$ cat config.mk
export PLATFORM = ihp-sg13g2
export DESIGN_NAME = mem_access_stage
export DESIGN_NICKNAME = d
export VERILOG_FILES = /design/src/rtl/mem_access_stage.sv
export SDC_FILE = /design/constraint.sdc
export NUM_CORES = 1
export LEC_CHECK = 0
export BUFFER_PORTS_ARGS = -buffer_cell sg13g2_buf_4
export CAP_MARGIN = 30
export CELL_PAD_IN_SITES_DETAIL_PLACEMENT = 0
export CELL_PAD_IN_SITES_GLOBAL_PLACEMENT = 2
export CORE_ASPECT_RATIO = 0.8
export CORE_UTILIZATION = 38
export DETAILED_ROUTE_END_ITERATION = 8
export PLACE_DENSITY_LB_ADDON = 0.1
export SYNTH_ARGS = -nofsm -noshare
export SYNTH_HDL_FRONTEND = slang
export SYNTH_SLANG_ARGS = --single-unit
$ cat constraint.sdc
create_clock -name clk -period 3.6 [get_ports clk]
set_input_delay 0.36 -clock clk [delete_from_list [all_inputs] [get_ports clk]]
set_output_delay 0.36 -clock clk [all_outputs]
set_load 0.005 [all_outputs]
$ cat src/rtl/mem_access_stage.sv
// MEM pipeline stage: drives the data-memory req/ack bus for loads and stores,
// stalls upstream through memReady while an access is outstanding, and
// registers the selected write-back value into the MEM/WB outputs.
module mem_access_stage #(
  parameter int          ADDR_W   = 10,
  parameter int          TIMEOUT  = 16,
  parameter logic [31:0] ERR_DATA = 32'hDEADBEEF
) (
  input  logic              clk,
  input  logic              rst,
  // EXE/MEM register contents
  input  logic              valid_in,
  input  logic              DataMemWE,
  input  logic              WriteDataSrc,
  input  logic [31:0]       ALURes,
  input  logic [31:0]       Reg2DataOut,
  input  logic              WriteRegSrc,
  // upstream stall
  output logic              memReady,
  // data-memory bus
  output logic              mem_req,
  output logic              mem_we,
  output logic [ADDR_W-1:0] mem_addr,
  output logic [31:0]       mem_wdata,
  input  logic [31:0]       mem_rdata,
  input  logic              mem_ack,
  // MEM/WB register
  output logic [31:0]       WriteData_out,
  output logic              WriteRegSrc_out,
  output logic              valid_out,
  output logic              mem_err
);

  // Counter is one bit wider than needed so TIMEOUT itself is representable.
  localparam int                CNT_W    = $clog2(TIMEOUT) + 1;
  localparam logic [CNT_W-1:0]  LAST_CNT = CNT_W'(TIMEOUT - 1);

  localparam logic [1:0] IDLE = 2'd0;
  localparam logic [1:0] BUSY = 2'd1;
  localparam logic [1:0] DONE = 2'd2;

  logic [1:0]       stateReg;
  logic [CNT_W-1:0] counterReg;
  logic [31:0]      rdataQ;

  logic access;
  logic misal;
  logic startAccess;

  assign access      = valid_in & (DataMemWE | WriteDataSrc);
  assign misal       = access & (ALURes[1:0] != 2'b00);
  assign startAccess = access & ~misal;

  // Upstream may advance when idle with nothing to fetch/store, or for the
  // single cycle in which a finished access is handed to MEM/WB.
  assign memReady = ((stateReg == IDLE) & ~startAccess) | (stateReg == DONE);

  // Access FSM and registered bus outputs; mem_ack is only ever sampled here,
  // so there is no combinational path from ack back to req.
  always_ff @(posedge clk or posedge rst) begin
    if (rst) begin
      stateReg   <= IDLE;
      counterReg <= '0;
      rdataQ     <= '0;
      mem_req    <= 1'b0;
      mem_we     <= 1'b0;
      mem_addr   <= '0;
      mem_wdata  <= '0;
      mem_err    <= 1'b0;
    end else begin
      mem_err <= 1'b0;
      case (stateReg)
        IDLE: begin
          if (startAccess) begin
            mem_req    <= 1'b1;
            mem_we     <= DataMemWE;
            mem_addr   <= ALURes[ADDR_W+1:2];
            mem_wdata  <= Reg2DataOut;
            counterReg <= '0;
            stateReg   <= BUSY;
          end else if (misal) begin
            mem_err <= 1'b1;
          end
        end
        BUSY: begin
          counterReg <= counterReg + CNT_W'(1);
          // An ack arriving on the timeout cycle still completes normally.
          if (mem_ack) begin
            mem_req  <= 1'b0;
            rdataQ   <= mem_rdata;
            stateReg <= DONE;
          end else if (counterReg == LAST_CNT) begin
            mem_req  <= 1'b0;
            rdataQ   <= ERR_DATA;
            mem_err  <= 1'b1;
            stateReg <= DONE;
          end
        end
        DONE: begin
          stateReg <= IDLE;
        end
        default: begin
          stateReg <= IDLE;
        end
      endcase
    end
  end

  // MEM/WB register: load the instruction when upstream advances, otherwise
  // insert a bubble while keeping the last write-back value.
  always_ff @(posedge clk or posedge rst) begin
    if (rst) begin
      WriteData_out   <= '0;
      WriteRegSrc_out <= 1'b0;
      valid_out       <= 1'b0;
    end else if (memReady) begin
      valid_out       <= valid_in;
      WriteRegSrc_out <= misal ? 1'b0 : (WriteRegSrc & valid_in);
      WriteData_out   <= WriteDataSrc ? rdataQ : ALURes;
    end else begin
      valid_out       <= 1'b0;
      WriteRegSrc_out <= 1'b0;
    end
  end

endmodule

# After elaboration in Yosys (flattened, before gate mapping)
# Cells that the tools add are included.
# word_totals
reg_bits	118
in_bits	103
output_inout_bits	80
word_cells	56
# classes
bitwise	9
eq_ne	5
mux	21
n_reduce_logical	9
add_sub_neg	1
# ops
operator	count
2-to-1 mux 32 bit	3
2-to-1 mux 1 bit	10
case mux 5 bit (2 select lines)	1
AND reduction 2 bit	4
2-to-1 mux 2 bit	3
nonzero test 2 bit	3
adder 5 x 1 -> 5 bit (second input constant)	1
bitwise AND 1 bit	5
equality test 5 x 4 -> 1 bit (second input constant)	1
2-to-1 mux 5 bit	1
case mux 1 bit (2 select lines)	2
case mux 2 bit (2 select lines)	1
inequality test 3 bit (second input constant)	1
AND reduction 3 bit	1
equality test 2 x 1 -> 1 bit (second input constant)	1
equality test 2 bit (second input constant)	1
logical NOT 2 bit	1
inequality test 2 bit (second input constant)	1
inverter 1 bit	2
bitwise OR 1 bit	2

# Longest topological paths before layout
# depth
depth_word	9
depth_mapped	7
depth_no_buf	4

# Worst setup path after synthesis
# Ideal clock, no wire load.
# synth_path
path_type	input-to-output
startpoint	input port WriteDataSrc
endpoint	output port memReady
path_stages	5
t_arrival_ns	1.003
slack_ns	2.237
n_path_buf	2
required_ns	3.240
path_cell_list	buf_8 -> o21ai_1 -> nor4_2 -> nor2_2 -> buf_4
# synth_via
elab_chain_len	8
# synth_lines
item	line	text
start, declared	14	input logic WriteDataSrc,
bitwise OR 1 bit *	50	assign access = valid_in & (DataMemWE | WriteDataSrc);
bitwise AND 1 bit *	50	
bitwise AND 1 bit	51	assign misal = access & (ALURes[1:0] != 2'b00);
inverter 1 bit	52	assign startAccess = access & ~misal;
bitwise AND 1 bit *	52	
inverter 1 bit *	56	assign memReady = ((stateReg == IDLE) & ~startAccess) | (stateReg == DONE);
bitwise AND 1 bit *	56	
bitwise OR 1 bit *	56	
end, declared	19	output logic memReady,
# Every way passes the cells marked *; elsewhere a longest branch is shown, timed or not.

# Worst setup path in the final report
# layout_path
startpoint	register stateReg[1]
endpoint	output port memReady
# layout_via
elab_chain_len	3
word_cells_on_any_way	4
classes_between	eq/ne (1); bitwise (2); reduce/logical (1)
# layout_lines
item	line	text
start, declared	42	logic [1:0] stateReg;
start signal, assigned	62	stateReg <= IDLE;
start signal, assigned	80	stateReg <= BUSY;
start signal, assigned	91	stateReg <= DONE;
logical NOT 2 bit	56	
bitwise AND 1 bit	56	
bitwise OR 1 bit *	56	
# Marked as above.

==> qor.yml <==
setup_path:
  worstSetupPathType: "register to output pin"
  crit_start: "stateReg[1]$_DFFE_PP0P_"
  reg2reg_depth: 7
  endpoint: "memReady"
  crit_path_end_kind: "output pin"
  worstPathArrival_ns: 1.40
  r2r_end: "rdataQ[14]$_DFFE_PP0P_"
  cp-start-kind: "register"
  r2r_slack_ns: 1.87
  path_max_fanout: 7
  rr_startpoint: "stateReg[0]$_DFFE_PP0P_"
  critPathRequiredTime_ns: 3.24
yosys:
  avgSynthCellArea_um2: 24.1
  ys.flop_type: "dfrbpq_1"
  ys_warn_count: 1
  syn_inst: 378
  synth.net_count: 481
  synth.distinct_cells: 22
  ys_seq_area_share_pct: 63.6
  netlist_area_mm2: 0.00910
  synth.ff_latch_count: 118
floorplanning:
  ioPinCount: 183
  die_y_um: 173
  start_util_pct: 38.8
  nWellTaps: 0
  num_rows: 36
  die_x_um: 208
  core_area_mm2: 0.0234
  die_area_mm2: 0.0361
cts:
  htreeDepth: 5
  cts_buffer_depth: 3
  clockRootBuffer: "buf_8"
  cts_sinks: 118
  cts_buffers: 49
  holdBufCountCts: 0
  cts_tree: "built"
  clk_latency_ns: 0.36
  postCtsSetupBuffers: 0
  cts_resized: 0
  clk_pin_slew_ns: 0.02
drt:
  drc: 0
  avgViaCountPerCell: 5.48
  drt_iter0_markers: 110
  top_layer: "Metal4"
  firstDrtPassIters: 4
  wl_metal4_um: 72
  ant_nets: 0
  wl_metal3_um: 9800
  wl_metal2_um: 10100
  drt_wl_total_um: 20000
  vias: 3521
  drt-wirelength-per-cell_um: 31.1
timing:
  fin_skew_ns: 0.00905
  hold-worst-slack_ns: 0.168
  max_freq_ghz: 0.569
  fin_setup_tns_ns: 0
  relSlewSlack_pct: 85.8
  min_period_ns: 1.76
  finalSetupViolations: 0
  tightest_slew_ns: 0.357
  drv_fanout: 1
  hold_viol: 0
  drv_slew: 0
  layout_setup_ws_ns: 1.84
  rsz0062_at_grt: "no"
  fin_crit_sh_pct: 48.9
place:
  place_congestion: 0.522
  portBuffers: 182
  dpl.hpwl_um: 15800
  post-place-ws_ns: 1.60
pwr:
  power_density_mw_per_mm2: 362
  peakVddDrop_v: 0.00629
  leakagePower_nw: 761
global_routing:
  grt_pass1_wl_um: 30400
  grt-ovfl-total: 0
  grt_max_degree: 17
  track_usage_pct: 7.55
  antenna_found_initial: 0
  first_global_vias: 4127
layout:
  drive_gt1_share_pct: 36.4
  n_fill_cell: 1210
  syn2layout_area_growth_pct: 46.9
  antenna_cells: 0
  nets: 738
flow_run:
  cap_viol_max_count: 0
status:
  status: "finished with violations"
  violations: "fanout limit"
worst_hold_path:
  hold_class: "input port to register"
-- power by group --
group	total (mW)	internal, mW	switching (mW)
sequential	2.34	2.21	0.129
clock	1.84	1.32	0.514
combinational	0.662	0.456	0.206
-- through the flow --
stage | utilization, % | cell area (µm²) | std cells | power (mW)
after global routing | 57.0 | 13400 | 643 | 5.02
after detailed placement | 50.3 | 11800 | 584 | 3.02
after global placement | 50.3 | 11800 | 584 | 3.01
final | 57.0 | 13400 | 643 | 4.83
after floorplan | - | 9100 | 378 | 2.61
after CTS | 57.0 | 13400 | 643 | 4.87
-- cell usage after synthesis, types with 2 or more instances --
| cell type | instances | share of area [%] |
|---|---|---|
| nand2b_1 | 3 | 0.30 |
| a22oi_1 | 24 | 2.9 |
| nor2_1 | 6 | 0.48 |
| nor2b_1 | 2 | 0.20 |
| dfrbpq_1 | 118 | 64 |
| buf_1 | 9 | 0.72 |
| mux2_1 | 108 | 22 |
| a21oi_1 | 3 | 0.30 |
| nand2_1 | 5 | 0.40 |
| and2_1 | 8 | 0.80 |
| nor3_1 | 4 | 0.40 |
| xor2_1 | 2 | 0.32 |
| buf_4 | 4 | 0.64 |
| buf_8 | 5 | 1.3 |
| a21o_1 | 11 | 1.5 |
| inv_1 | 54 | 3.2 |
| o21ai_1 | 7 | 0.70 |
-- cells by family (layout without fill, tap and decap cells) --
group,after synthesis,in the layout,share of synthesized area (%)
flops,118,118,63.6
mux,108,108,21.5
buf+inv,72,337,5.89
compound gates,45,45,5.40
simple gates,33,33,3.29
xor+xnor,2,2,0.319
-- per-layer routing --
| metal | global-route usage (%) | vias to the layer above |
|---|---|---|
| Metal1 | - | 1904 |
| Metal2 | 17.1 | 1606 |
| Metal3 | 13.3 | 11 |
| Metal4 | 0 | 0 |
| Metal5 | 0 | - |
-- layout by cell type (no fill, tap or decap), drive strengths merged --
| cell | netlist | layout |
|---|---|---|
| dfrbpq | 118 | 118 |
| nand2 | 5 | 5 |
| nand2b | 3 | 3 |
| buf | 18 | 273 |
| and2 | 8 | 8 |
| nor4 | 1 | 1 |
| a22oi | 24 | 24 |
| o21ai | 7 | 7 |
| nor2b | 2 | 2 |
| nor3 | 4 | 4 |
| xor2 | 2 | 2 |
| a21oi | 3 | 3 |
| a21o | 11 | 11 |
| nand3b | 1 | 1 |
| nor2 | 7 | 7 |
| mux2 | 108 | 108 |
| nand4 | 1 | 1 |
| nand3 | 1 | 1 |
| inv | 54 | 64 |
-- worst max-delay path, cell delays in order, from the launching register on --
cell and delay, ns:
dfrbpq_1 0.23, nor4_2 0.34, nor2_2 0.18, buf_1 0.18, buf_4 0.11
-- worst min path at each step --
stage,startpoint,endpoint,slack [ns],cells past startpoint
6_report,WriteRegSrc,WriteRegSrc_out$_DFF_PP0_,0.17,3
5_1_grt,WriteRegSrc,WriteRegSrc_out$_DFF_PP0_,0.14,3
3_5_place_dp,rdataQ[18]$_DFFE_PP0P_,rdataQ[18]$_DFFE_PP0P_,0.28,2
3_3_place_gp,rdataQ[31]$_DFFE_PP0P_,rdataQ[31]$_DFFE_PP0P_,0.27,2
4_1_cts,WriteRegSrc,WriteRegSrc_out$_DFF_PP0_,0.14,3
2_1_floorplan,rdataQ[0]$_DFFE_PP0P_,rdataQ[0]$_DFFE_PP0P_,0.26,2
-- flip-flops by register name (all words and copies together), names as in the netlist --
register         flops
WriteData_out       32
mem_wdata           32
rdataQ              32
mem_addr            10
counterReg           5
stateReg             2
WriteRegSrc_out      1
mem_err              1
mem_req              1
mem_we               1
valid_out            1
-- area by class of cell --
cell class,instances,area (µm²),area share [%]
sequential,118,5780,43.3
clock inverter,10,54.4,0.407
clock buffer,49,1500,11.3
multi-input combinational,188,2780,20.8
timing repair buffer,224,2950,22.1
inverter,54,294,2.20
Note: power is estimated with default switching activity, not from simulation.
